### src/rtl/clk_freq_monitor.sv
// Receive-side lane checker: measures period and high time of one generated-clock lane.
// Optional duty-cycle limit check enabled by defining CLK_FREQ_MONITOR_DUTY_CHECK_EN.
module clk_freq_monitor #(
    parameter int N_CLK   = 32,
    parameter int CW      = 16,
    parameter int TIMEOUT = 1024,
    localparam int SW     = (N_CLK > 1) ? $clog2(N_CLK) : 1
) (
    input  logic             clk,
    input  logic             rst_n,
    input  logic             start,
    input  logic [SW-1:0]    mon_sel,
    input  logic [N_CLK-1:0] mon_clk,
    input  logic [CW-1:0]    per_min,
    input  logic [CW-1:0]    per_max,
`ifdef CLK_FREQ_MONITOR_DUTY_CHECK_EN
    input  logic [CW-1:0]    hi_min,
    input  logic [CW-1:0]    hi_max,
    output logic             duty_err,
`endif
    output logic             busy,
    output logic             done,
    output logic [CW-1:0]    period,
    output logic [CW-1:0]    high_time,
    output logic             per_err,
    output logic             stuck
);

    typedef enum logic [1:0] {
        ST_IDLE,
        ST_ARM,
        ST_MEAS
    } state_t;

    localparam logic [CW-1:0] TO_CNT = CW'(TIMEOUT);

    state_t          state_q, state_d;
    logic [SW-1:0]   sel_q, sel_d;
    logic [CW-1:0]   per_min_q, per_min_d;
    logic [CW-1:0]   per_max_q, per_max_d;
    logic [2:0]      sync_q, sync_d;
    logic [CW-1:0]   cnt_q, cnt_d;
    logic [CW-1:0]   hi_q, hi_d;
    logic            busy_q, busy_d;
    logic            done_q, done_d;
    logic [CW-1:0]   period_q, period_d;
    logic [CW-1:0]   high_time_q, high_time_d;
    logic            per_err_q, per_err_d;
    logic            stuck_q, stuck_d;
`ifdef CLK_FREQ_MONITOR_DUTY_CHECK_EN
    logic [CW-1:0]   hi_min_q, hi_min_d;
    logic [CW-1:0]   hi_max_q, hi_max_d;
    logic            duty_err_q, duty_err_d;
`endif

    // AND-OR lane mux keeps the selected lane glitch-free relative to the others.
    logic [N_CLK-1:0] lane_hit;
    for (genvar gi = 0; gi < N_CLK; gi++) begin : g_lane
        assign lane_hit[gi] = mon_clk[gi] & (sel_q == SW'(gi));
    end

    logic lane_raw;
    logic s2;
    logic rise;
    assign lane_raw = |lane_hit;
    assign s2       = sync_q[1];
    assign rise     = sync_q[1] & ~sync_q[2];

    always_comb begin
        state_d     = state_q;
        sel_d       = sel_q;
        per_min_d   = per_min_q;
        per_max_d   = per_max_q;
        sync_d      = {sync_q[1:0], lane_raw};
        cnt_d       = cnt_q;
        hi_d        = hi_q;
        busy_d      = busy_q;
        done_d      = 1'b0;
        period_d    = period_q;
        high_time_d = high_time_q;
        per_err_d   = per_err_q;
        stuck_d     = stuck_q;
`ifdef CLK_FREQ_MONITOR_DUTY_CHECK_EN
        hi_min_d    = hi_min_q;
        hi_max_d    = hi_max_q;
        duty_err_d  = duty_err_q;
`endif
        case (state_q)
            ST_IDLE: begin
                if (start) begin
                    sel_d     = mon_sel;
                    per_min_d = per_min;
                    per_max_d = per_max;
                    per_err_d = 1'b0;
                    stuck_d   = 1'b0;
                    cnt_d     = '0;
                    busy_d    = 1'b1;
                    state_d   = ST_ARM;
`ifdef CLK_FREQ_MONITOR_DUTY_CHECK_EN
                    hi_min_d   = hi_min;
                    hi_max_d   = hi_max;
                    duty_err_d = 1'b0;
`endif
                end
            end
            ST_ARM: begin
                if (rise) begin
                    cnt_d   = CW'(1);
                    hi_d    = CW'(s2);
                    state_d = ST_MEAS;
                end else if (cnt_q == TO_CNT) begin
                    stuck_d     = 1'b1;
                    period_d    = '0;
                    high_time_d = '0;
                    done_d      = 1'b1;
                    busy_d      = 1'b0;
                    state_d     = ST_IDLE;
                end else begin
                    cnt_d = cnt_q + CW'(1);
                end
            end
            ST_MEAS: begin
                // A rise coinciding with the timeout count is a valid measurement.
                if (rise) begin
                    period_d    = cnt_q;
                    high_time_d = hi_q;
                    per_err_d   = (cnt_q < per_min_q) | (cnt_q > per_max_q);
                    done_d      = 1'b1;
                    busy_d      = 1'b0;
                    state_d     = ST_IDLE;
`ifdef CLK_FREQ_MONITOR_DUTY_CHECK_EN
                    duty_err_d  = (hi_q < hi_min_q) | (hi_q > hi_max_q);
`endif
                end else if (cnt_q == TO_CNT) begin
                    stuck_d     = 1'b1;
                    period_d    = '0;
                    high_time_d = '0;
                    done_d      = 1'b1;
                    busy_d      = 1'b0;
                    state_d     = ST_IDLE;
                end else begin
                    cnt_d = cnt_q + CW'(1);
                    if (s2) begin
                        hi_d = hi_q + CW'(1);
                    end
                end
            end
            default: begin
                state_d = ST_IDLE;
                busy_d  = 1'b0;
            end
        endcase
    end

    always_ff @(posedge clk) begin
        if (!rst_n) begin
            state_q     <= ST_IDLE;
            sel_q       <= '0;
            per_min_q   <= '0;
            per_max_q   <= '0;
            sync_q      <= '0;
            cnt_q       <= '0;
            hi_q        <= '0;
            busy_q      <= 1'b0;
            done_q      <= 1'b0;
            period_q    <= '0;
            high_time_q <= '0;
            per_err_q   <= 1'b0;
            stuck_q     <= 1'b0;
`ifdef CLK_FREQ_MONITOR_DUTY_CHECK_EN
            hi_min_q    <= '0;
            hi_max_q    <= '0;
            duty_err_q  <= 1'b0;
`endif
        end else begin
            state_q     <= state_d;
            sel_q       <= sel_d;
            per_min_q   <= per_min_d;
            per_max_q   <= per_max_d;
            sync_q      <= sync_d;
            cnt_q       <= cnt_d;
            hi_q        <= hi_d;
            busy_q      <= busy_d;
            done_q      <= done_d;
            period_q    <= period_d;
            high_time_q <= high_time_d;
            per_err_q   <= per_err_d;
            stuck_q     <= stuck_d;
`ifdef CLK_FREQ_MONITOR_DUTY_CHECK_EN
            hi_min_q    <= hi_min_d;
            hi_max_q    <= hi_max_d;
            duty_err_q  <= duty_err_d;
`endif
        end
    end

    assign busy      = busy_q;
    assign done      = done_q;
    assign period    = period_q;
    assign high_time = high_time_q;
    assign per_err   = per_err_q;
    assign stuck     = stuck_q;
`ifdef CLK_FREQ_MONITOR_DUTY_CHECK_EN
    assign duty_err  = duty_err_q;
`endif

endmodule

### config.mk
export PLATFORM = ihp-sg13g2
export DESIGN_NAME = clk_freq_monitor
export DESIGN_NICKNAME = d
export VERILOG_FILES = /design/src/rtl/clk_freq_monitor.sv
export SDC_FILE = /design/constraint.sdc
export NUM_CORES = 1
export LEC_CHECK = 0
export ABC_AREA = 1
export BUFFER_PORTS_ARGS = -buffer_cell sg13g2_buf_2
export CORE_MARGIN = 20
export CORE_UTILIZATION = 39
export CTS_CLUSTER_DIAMETER = 50
export CTS_CLUSTER_SIZE = 8
export DETAILED_ROUTE_END_ITERATION = 6
export HOLD_SLACK_MARGIN = 0.08
export PLACE_DENSITY = 0.72
export SLEW_MARGIN = 10
export SYNTH_ARGS = -nofsm -noshare
export SYNTH_HDL_FRONTEND = slang
export SYNTH_SLANG_ARGS = --single-unit
### constraint.sdc
create_clock -name clk -period 1.55 [get_ports clk]
set_clock_uncertainty 0.05 [all_clocks]
set_input_delay 0.31 -clock clk [delete_from_list [all_inputs] [get_ports clk]]
set_output_delay 0.31 -clock clk [all_outputs]
set_load 0.1 [all_outputs]
==> results of run 1 <==
[critical path, cell delays in order (launching register included)]
cell,delay (ns)
dfrbpq_2,0.20
inv_4,0.03
nor2_2,0.06
nand2_2,0.07
nand2_2,0.04
nand3_1,0.13
nor3_2,0.13
nand3_1,0.13
nor3_2,0.16
nand3_1,0.16
nand2_1,0.06
nand2_1,0.05
nor2_1,0.05
[final timing paths]
kind / to / slack, ns
worst min register to register: sync_q[1] / 0.22
worst max-delay path: cnt_q[15] / 0.10
worst max register to register: cnt_q[15] / 0.10
worst min-delay path: per_max_q[5] / 0.13
[report_power, final]
group          total, mW  switching (mW)  internal [mW]
Sequential          4.02          0.0399           3.98
Clock               2.33           0.775           1.55
Combinational      0.505           0.323          0.182
Total               6.85            1.14           5.71
[cell usage after synthesis]
library cell  number  area share, %
nand2_1          124            8.6
dfrbpq_1         110             52
inv_1             96            5.0
a21oi_1           86            7.5
nor2_1            78            5.4
o21ai_1           55            4.8
nand3_1           44            3.8
nor3_1            34            3.0
buf_1             30            2.1
a22oi_1           21            2.2
and3_1            10            1.2
nand4_1           10            1.0
buf_2              5           0.43
nand2b_1           5           0.43
nor2b_1            5           0.43
nor4_1             5           0.52
a221oi_1           4           0.56
nand2_2            2           0.21
nand3b_1           2           0.24
nor3_2             2           0.31
a21o_1             1           0.12
buf_8              1           0.23
inv_4              1           0.10
nor2_2             1           0.10
tiehi              1          0.069
xor2_1             1           0.14
[timing repair]
| item | CTS | global route |
|---|---|---|
| hold buffers | 0 | 1 |
| setup buffers | 0 | 6 |
| endpoints found under the setup margin | 0 | 8 |
| endpoints found under the hold margin | 0 | 1 |
| resized for setup | 0 | 11 |
[registers in the layout, summed over array words and instances, names as in the netlist]
| name | flops |
|---|---|
| state_q | 2 |
| per_max_q | 16 |
| period | 16 |
| high_time | 16 |
| cnt_q | 16 |
| per_err | 1 |
| done | 1 |
| per_min_q | 16 |
| hi_q | 16 |
| sync_q | 3 |
| stuck | 1 |
| busy | 1 |
| sel_q | 5 |
[layer usage]
| metal | up-vias | GRT usage [%] |
|---|---|---|
| Metal1 | 2979 | - |
| Metal2 | 2385 | 17.25 |
| Metal3 | 105 | 11.57 |
| Metal4 | 0 | 0 |
| Metal5 | - | 0 |
[kinds of logic after synthesis]
logic type / after synthesis / synth area share [%]
buf+inv: 133 / 7.845
compound gates: 167 / 15.09
flops: 110 / 51.55
other cells: 1 / 0.06943
simple gates: 322 / 25.31
xor+xnor: 1 / 0.1389
[cell type report]
| cell class | instances | area (um2) |
|---|---|---|
| fillers | 1542 | 12470 |
| flip-flops and latches | 110 | 5394 |
| clock inverters | 2 | 10.89 |
| multi-input cells | 490 | 4286 |
| clock buffers | 17 | 749.3 |
| tie cells | 110 | 798.3 |
| inverters | 97 | 535.2 |
| repair buffers | 195 | 1667 |
==> metrics.txt, run 1 <==
overall routing resource usage 7.051%; synthesized instance count 734; Worst Slack Setup Final 0.1019 ns; Top Layer Used Metal4; Routed WL per cell 21.38 um; max-capacitance violation count 0; CTS tree done; Max Slew Vio Count 0; Fin Setup TNS 0 ns; final setup vio count 0; die span in y 203.7 um; fin util 51.88%; max-fanout violation count 1; Cells after DPL 995; TritonCTS buffer count 17; wire length of the first global-routing pass 34070 um; final hold violation count 0; Non-Filler Instances 1021; critical path peak fanout 4; Clock Path Buffers 2; pin count of the biggest net entering global routing 17; Worst Tran Pin Value 0.3550 ns; dpl cell area 12570 um2; synth warn 1; RSZ-0062 raised after global routing true; final WL 21830 um; critical path capture point type flop; WP data arrival 1.58 ns; Slew HR 85.84%; hold crit path type primary input to flop; minimum clock period 1.448 ns; # nets final 1093; Final period util 93.42%; share of layout cells above drive strength 1 14.99%; Well Taps 0; reg2reg path depth 12; H-Tree Depth 4; drt via density 5.357; die width 203.7 um; #FFs+latches synth 110; leakage 835.3 nW; Hold Crit Start per_max[5]; final antenna-violating net count 0; Metal4 wire len 495 um; hold path depth 3; hold slack final 0.1347 ns; Fmax achieved 0.6906 GHz; final instance area 13440 um2; Metal2 Routed Length 11520 um; Reg2Reg Launch Point state_q[1]; initial antenna violation count 0; via count 5469; class of the most critical setup path flop to flop; initial core utilization 40.35%; PD cells 509.6 nW/um2; outcome finished with violations; grt ovf 0; vias in the first global route 5518; Clock Tree Root buf_8; diode count 0; WL Metal3 9814 um; Ports 108; VDD IR-drop max 12.64 mV; Crit. Startpoint state_q[1]; most common cell after layout, fill and taps aside nand2_1; Setup crit start kind flop; pre-CTS WS 0.04534 ns; Core Box Area 25910 um2; Die ar. 41500 um2; P&R area growth vs syn 28.57%; Initial DRT Pass Iterations 5; Core Rows 42; clk slew on worst S/H paths 0.03 ns; port buffer count 107; failing checks fanout limit; GP Congestion 0.5815; Cell variety after synth 26; Post-Syn Area per Cell 14.24 um2; Worst EP required 1.68 ns; Tot Pwr 6.850 mW; synthesized cell area 10450 um2; register area share after synthesis 51.55%; CTS sink count 110; worst skew pair latency 0.31 ns; Final HPWL DP 17650 um; # DRC 0; most frequent cells in the layout nand2_1 (121), buf_2 (114), tiehi (110); Initial DRC Count 208
Note: power is estimated with default switching activity, not from simulation.
==> run 2: changes to the inputs <==
--- a/config.mk
+++ b/config.mk
@@ -6,9 +6,11 @@
 export NUM_CORES = 1
 export LEC_CHECK = 0
 export ABC_AREA = 1
+export ABC_CLOCK_PERIOD_IN_PS = 1550
 export BUFFER_PORTS_ARGS = -buffer_cell sg13g2_buf_2
 export CORE_MARGIN = 20
 export CORE_UTILIZATION = 39
+export CTS_BUF_LIST = sg13g2_buf_8
 export CTS_CLUSTER_DIAMETER = 50
 export CTS_CLUSTER_SIZE = 8
 export DETAILED_ROUTE_END_ITERATION = 6
==> run 2 against run 1 <==
Against the previous run:
- the run still ends with fanout limit unresolved
- non-clock buffer count down 1
- sequential share of layout area grew 1.1 points
- global-route usage fell by 0.11 points
- worst setup slack better by 0.026 ns
- first-iteration DRC count is 19% higher
- clock-buffer cell count stayed put
- flip-flop and latch count unchanged
- total power down 13%
==> metrics.txt, run 2 (same netlist as run 1, synthesis figures left out) <==
hold slack final 0.1956 ns (+0.06090 ns); initial antenna violation count 0 (unchanged); final setup vio count 0 (unchanged); Well Taps 0 (unchanged); crit-path cells inv_4 > nor2_2 > nand2_2 > nand2_2 > nand3_1 > nor3_2 > nand3_1 > nor3_2 > nand3_1 > nand2_1 > nand2_1 > nor2_1; Max Slew Vio Count 0 (unchanged); Initial DRT Pass Iterations 5 (unchanged); die width 203.7 um (unchanged); worst skew pair latency 0.23 ns (-0.08 ns); port buffer count 107 (unchanged); CTS tree done; CTS sink count 110 (unchanged); RSZ-0062 raised after global routing true; critical path capture point type flop; class of the most critical setup path flop to flop; final hold violation count 0 (unchanged); pin count of the biggest net entering global routing 17 (unchanged); Fill cells 1572 (+1.9%); via count 5433 (-0.66%); Worst Slack Setup Final 0.1278 ns (+0.02585 ns); hold crit path type primary input to flop; CP top delay family simple AND/OR/NAND/NOR gates; VDD IR-drop max 8.195 mV (-35%); Worst Tran Pin Value 0.3495 ns (-0.005523 ns); max-fanout violation count 1 (unchanged); Core Rows 42 (unchanged); Fmax achieved 0.7031 GHz (+1.8%); slowest stage delay, CP 0.20 ns (about the same); most frequent cells in the layout nand2_1 (122), buf_2 (114), tiehi (110); H-Tree Depth 4 (unchanged); most used cell, CP nand3_1; Clock Path Buffers 2 (unchanged); critical path peak fanout 4 (unchanged); leakage 846.4 nW (+1.3%); WP data arrival 1.48 ns (-0.10 ns); vias in the first global route 5505 (-0.24%); # DRC 0 (unchanged); Die ar. 41500 um2 (unchanged); wire length of the first global-routing pass 33750 um (-0.93%); Core Box Area 25910 um2 (unchanged); pre-CTS WS 0.04534 ns (unchanged); PD cells 456.1 nW/um2 (-11%); Ports 108 (unchanged); cts hold-fix bufs 0 (unchanged); share of layout cells above drive strength 1 15.00% (about the same); final antenna-violating net count 0 (unchanged); P&R area growth vs syn 25.08%; clk slew on worst S/H paths 0.03 ns (about the same); initial core utilization 40.35% (unchanged); Initial DRC Count 247 (+19%); # nets final 1092 (-0.091%); crit path max-delay cell type dfrbpq_2; Clock Tree Root buf_8; Fin Setup TNS 0 ns (unchanged); GP Congestion 0.5815 (unchanged); failing checks fanout limit; TritonCTS buffer count 17 (unchanged); fin util 50.47% (-1.4 points); Routed WL per cell 21.08 um (-1.4%); Final period util 91.76% (-1.7 points); max-capacitance violation count 0 (unchanged); final WL 21500 um (-1.5%); CP Buf/Inv Count 1 (unchanged); grt ovf 0 (unchanged); die span in y 203.7 um (unchanged); outcome finished with violations; drt via density 5.326 (-0.56%); minimum clock period 1.422 ns (-0.02585 ns); Worst EP required 1.61 ns (-0.07 ns); overall routing resource usage 6.937% (-0.11 points); diode count 0 (unchanged); Slew HR 86.06% (+0.22 points); Final HPWL DP 17650 um (unchanged); Setup crit start kind flop; most common cell after layout, fill and taps aside nand2_1
-- run 2: changes by cell type in the layout (fill, tap and decap cells not counted) --
cell | before | now
buf_8 | 1 | 17
dfrbpq_2 | 3 | 2
nor2_1 | 78 | 77
inv_2 | 1 | 2
nand2_1 | 121 | 122
buf_16 | 16 | 0
nor2_2 | 1 | 2
dfrbpq_1 | 107 | 108
nand2_2 | 5 | 4
dlygate4sd3_1 | 1 | 0
inv_1 | 97 | 96
-- run 2: layout make-up --
| class | instances | area [um2] | share of cell area, % |
|---|---|---|---|
| clock buffers | 17 | 401.0 | 3.066 |
| clock inverters | 2 | 10.89 | 0.08325 |
| inverters | 97 | 537.1 | 4.107 |
| multi-input cells | 490 | 4286 | 32.77 |
| flip-flops and latches | 110 | 5392 | 41.24 |
| tie cells | 110 | 798.3 | 6.105 |
| repair buffers | 194 | 1651 | 12.63 |
-- run 2: path summary, 6_finish.rpt --
check                   from  slack (ns)            to  cells after the start
setup reg to reg  state_q[1]        0.13     cnt_q[15]                     12
hold / removal    per_max[5]        0.20  per_max_q[5]                      3
hold reg to reg    sync_q[0]        0.23     sync_q[1]                      2
setup / recovery  state_q[1]        0.13     cnt_q[15]                     12
-- run 2: power by group --
group	switching, mW	internal (mW)
Clock	0.641	0.803
Sequential	0.0401	3.98
Combinational	0.321	0.181
-- run 2: worst min-delay path: cells and delay by family --
kind            cells  cell delay, ns
buf+inv             2            0.09
compound gates      1            0.05
-- run 2: stage by stage --
stage	cells	instance area (um2)	power, mW
detailed placement	995	12570	4.546
CTS	1014	12980	6.008
global placement	995	12570	4.535
finish	1020	13080	5.964
floorplan	843	11250	4.359
global route	1020	13080	6.179
-- run 2: repair_timing --
| item | CTS | global route |
|---|---|---|
| setup buffers | 0 | 6 |
| resized for setup | 0 | 11 |
| setup endpoints to repair | 0 | 14 |
-- run 2: metal layers --
| layer | vias up | track usage [%] | part of all wire (%) | routed length, um |
|---|---|---|---|---|
| Metal5 | - | 0 | 0 | 0 |
| Metal4 | 0 | 0 | 2.8 | 611 |
| Metal3 | 111 | 11.44 | 45 | 9754 |
| Metal2 | 2335 | 16.89 | 52 | 11130 |
| Metal1 | 2987 | - | - | - |
==> run 3: changes to the inputs <==
--- a/config.mk
+++ b/config.mk
@@ -7,7 +7,7 @@
 export LEC_CHECK = 0
 export ABC_AREA = 1
 export ABC_CLOCK_PERIOD_IN_PS = 1550
-export BUFFER_PORTS_ARGS = -buffer_cell sg13g2_buf_2
+export BUFFER_PORTS_ARGS = -buffer_cell sg13g2_buf_1
 export CORE_MARGIN = 20
 export CORE_UTILIZATION = 39
 export CTS_BUF_LIST = sg13g2_buf_8
==> run 3 against run 2 <==
Against the previous run:
- the flow still finishes with violations (fanout limit)
- via count shrank 0.22%
- routed wire length is 1.0% lower
- worst hold slack worse by 0.015 ns
- sequential power about the same
- clock power hardly changed
- first-iteration DRC count down 0.81%
- utilization shrank 0.75 points
- flip-flop and latch count unchanged
- final cell count unchanged
- critical path depth stayed put
- total power is 0.11% lower
- design area decreased by 1.5%
- largest cell class unchanged
- largest power group unchanged
==> metrics.txt, run 3 (same netlist as run 1, synthesis figures left out) <==
die width 203.7 um (unchanged); Max Slew Vio Count 0 (unchanged); port buffer count 107 (unchanged); Metal3 Usage GRT 11.34% (-0.11 points); gr busiest metal Metal2; cts hold-fix bufs 0 (unchanged); pre-CTS WS 0.001444 ns (-0.04389 ns); final antenna-violating net count 0 (unchanged); minimum clock period 1.480 ns (+0.05813 ns); grt ovf 0 (unchanged); wire length of the first global-routing pass 33710 um (-0.13%); most frequent cells in the layout buf_1 (184), nand2_1 (118), tiehi (110); Clock Path Buffers 2 (unchanged); reg2reg path depth 12 (unchanged); drt via density 5.315 (-0.22%); critical path peak fanout 4 (unchanged); Well Taps 0 (unchanged); Crit. Startpoint state_q[1]; diode count 0 (unchanged); Final HPWL DP 17630 um (-0.12%); P&R area growth vs syn 23.22%; worst skew pair latency 0.23 ns (about the same); Ports 108 (unchanged); total net switching power 1.016 mW (+1.4%); combinational power share 8.0% (-0.4 points); Fmax achieved 0.6755 GHz (-3.9%); leakage 846.2 nW (about the same); Reg2Reg Launch Point state_q[1]; hold crit path type primary input to flop; vias in the first global route 5412 (-1.7%); max-fanout violation count 1 (unchanged); internal power 4.941 mW (-0.41%); GP Congestion 0.5850 (+0.60%); Metal2 global-route usage 16.91% (+0.021 points); grt Metal4 use 0.09529% (+0.095 points); CTS tree done; crit path max-delay cell type dfrbpq_2; setup slack on the worst flop-to-flop path 0.07 ns (-0.06 ns); Setup crit start kind flop; via count 5421 (-0.22%); critical path capture point type flop; class of the most critical setup path flop to flop; slowest stage delay, CP 0.20 ns (about the same); Initial DRT Pass Iterations 6 (+1); pin count of the biggest net entering global routing 17 (unchanged); outcome finished with violations; most used cell, CP nand3_1; TritonCTS buffer count 17 (unchanged); CP Buf/Inv Count 1 (unchanged); timing endpoint of the critical path cnt_q[15]; Seq pwr share 67.4% (about the same); Metal2 Routed Length 11130 um (about the same); failing checks fanout limit; WP data arrival 1.55 ns (+0.07 ns); RSZ-0062 raised after global routing true; Levels on crit path 12 (unchanged); share of layout cells above drive strength 1 5.294% (-9.7 points); H-Tree Depth 4 (unchanged); Worst Tran Pin Value 0.4451 ns (+0.09568 ns); Net Sw Frac 17.05% (+0.25 points); PD cells 462.4 nW/um2 (+1.4%); final hold violation count 0 (unchanged); CTS sink count 110 (unchanged); final instance area 12880 um2 (-1.5%); most common cell after layout, fill and taps aside buf_1; crit-path cells inv_4 > nor2_2 > nand2_2 > nand2_2 > nand3_1 > nor3_2 > nand3_1 > nor3_2 > nand3_1 > nand2_1 > nand2_1 > nor2_1; Slew HR 82.25% (-3.8 points); clk slew on worst S/H paths 0.03 ns (about the same); overall routing resource usage 6.933% (about the same); Final period util 95.51% (+3.8 points); # nets final 1092 (unchanged); max-capacitance violation count 0 (unchanged); die span in y 203.7 um (unchanged); clock share of power 24.5% (+0.3 points); Die ar. 41500 um2 (unchanged); Clock Tree Root buf_8; dpl cell area 12330 um2 (-1.9%); Worst Slack Setup Final 0.06966 ns (-0.05813 ns); Core Box Area 25910 um2 (unchanged); R2R Path End cnt_q[15]; Initial DRC Count 245 (-0.81%); # DRC 0 (unchanged); Routed WL per cell 20.87 um (-1.0%); initial antenna violation count 0 (unchanged); VDD IR-drop max 6.274 mV (-23%); Metal4 wire len 402 um (-34%); final WL 21280 um (-1.0%); final setup vio count 0 (unchanged); initial core utilization 40.35% (unchanged); WL Metal3 9743 um (-0.11%); Core Rows 42 (unchanged); Worst EP required 1.62 ns (about the same); CP top delay family simple AND/OR/NAND/NOR gates
-- run 3: cell types whose count changed in the layout (fill, tap and decap cells not counted), moves of 3 or more --
| cell | delta |
|---|---|
| dfrbpq_2 | +7 |
| nand2_2 | +4 |
| buf_1 | +109 |
| nand2_1 | -4 |
| buf_4 | -3 |
| dfrbpq_1 | -7 |
| buf_2 | -106 |
-- run 3: worst min-delay path by stage --
stage,from,end,slack [ns],cells past startpoint
6_report,per_max[5],per_max_q[5],0.18,3
3_5_place_dp,sync_q[1],sync_q[2],0.22,2
4_1_cts,per_max[5],per_max_q[5],0.16,3
2_1_floorplan,sync_q[0],sync_q[1],0.19,2
3_3_place_gp,sync_q[1],sync_q[2],0.22,2
5_1_grt,per_min[2],per_min_q[2],0.16,3
-- run 3: metal layers --
metal   vias up  share of wire (%)
Metal1     2989                  -
Metal2     2338                 52
Metal3       91                 46
Metal4        3                1.9
Metal5        -              0.056
-- run 3: power by group through the flow --
stage | clock network [mW] | logic, mW | registers [mW]
after CTS | 1.50 | 0.473 | 4.01
final | 1.46 | 0.479 | 4.02
after floorplan | 0 | 0.304 | 4.05
after global placement | 0 | 0.463 | 4.05
after global routing | 1.60 | 0.543 | 4.02
after detailed placement | 0 | 0.471 | 4.05
-- run 3: what timing repair did --
item | in CTS | in global routing
setup buffers | 0 | 9
endpoints found under the setup margin | 0 | 34
gates resized for setup | 0 | 21
endpoints found under the hold margin | 0 | 0
-- run 3: stage by stage --
stage	power, mW	utilization, %	TNS [ns]	hold slack (ns)	std cells
3_3_place_gp	4.513	47.59	0	0.2191	992
6_report	5.957	49.72	0	0.1809	1020
3_5_place_dp	4.524	47.59	0	0.2225	992
4_1_cts	5.989	49.18	0	0.1613	1011
2_1_floorplan	4.359	-	0	0.1912	843
5_1_grt	6.162	49.72	-0.3569	0.1641	1020
-- run 3: area by class of cell --
cell class                 count  area, um2
fill                        1594      13030
sequential                   110       5405
multi-input combinational    490       4297
timing repair buffer         194       1437
tie                          110      798.3
inverter                      97      533.4
clock buffer                  17      401.0
clock inverter                 2      10.89
-- run 3: worst min-delay path, stage by stage --
cell     delay (ns)
buf_1          0.05
inv_1          0.03
a21oi_1        0.05
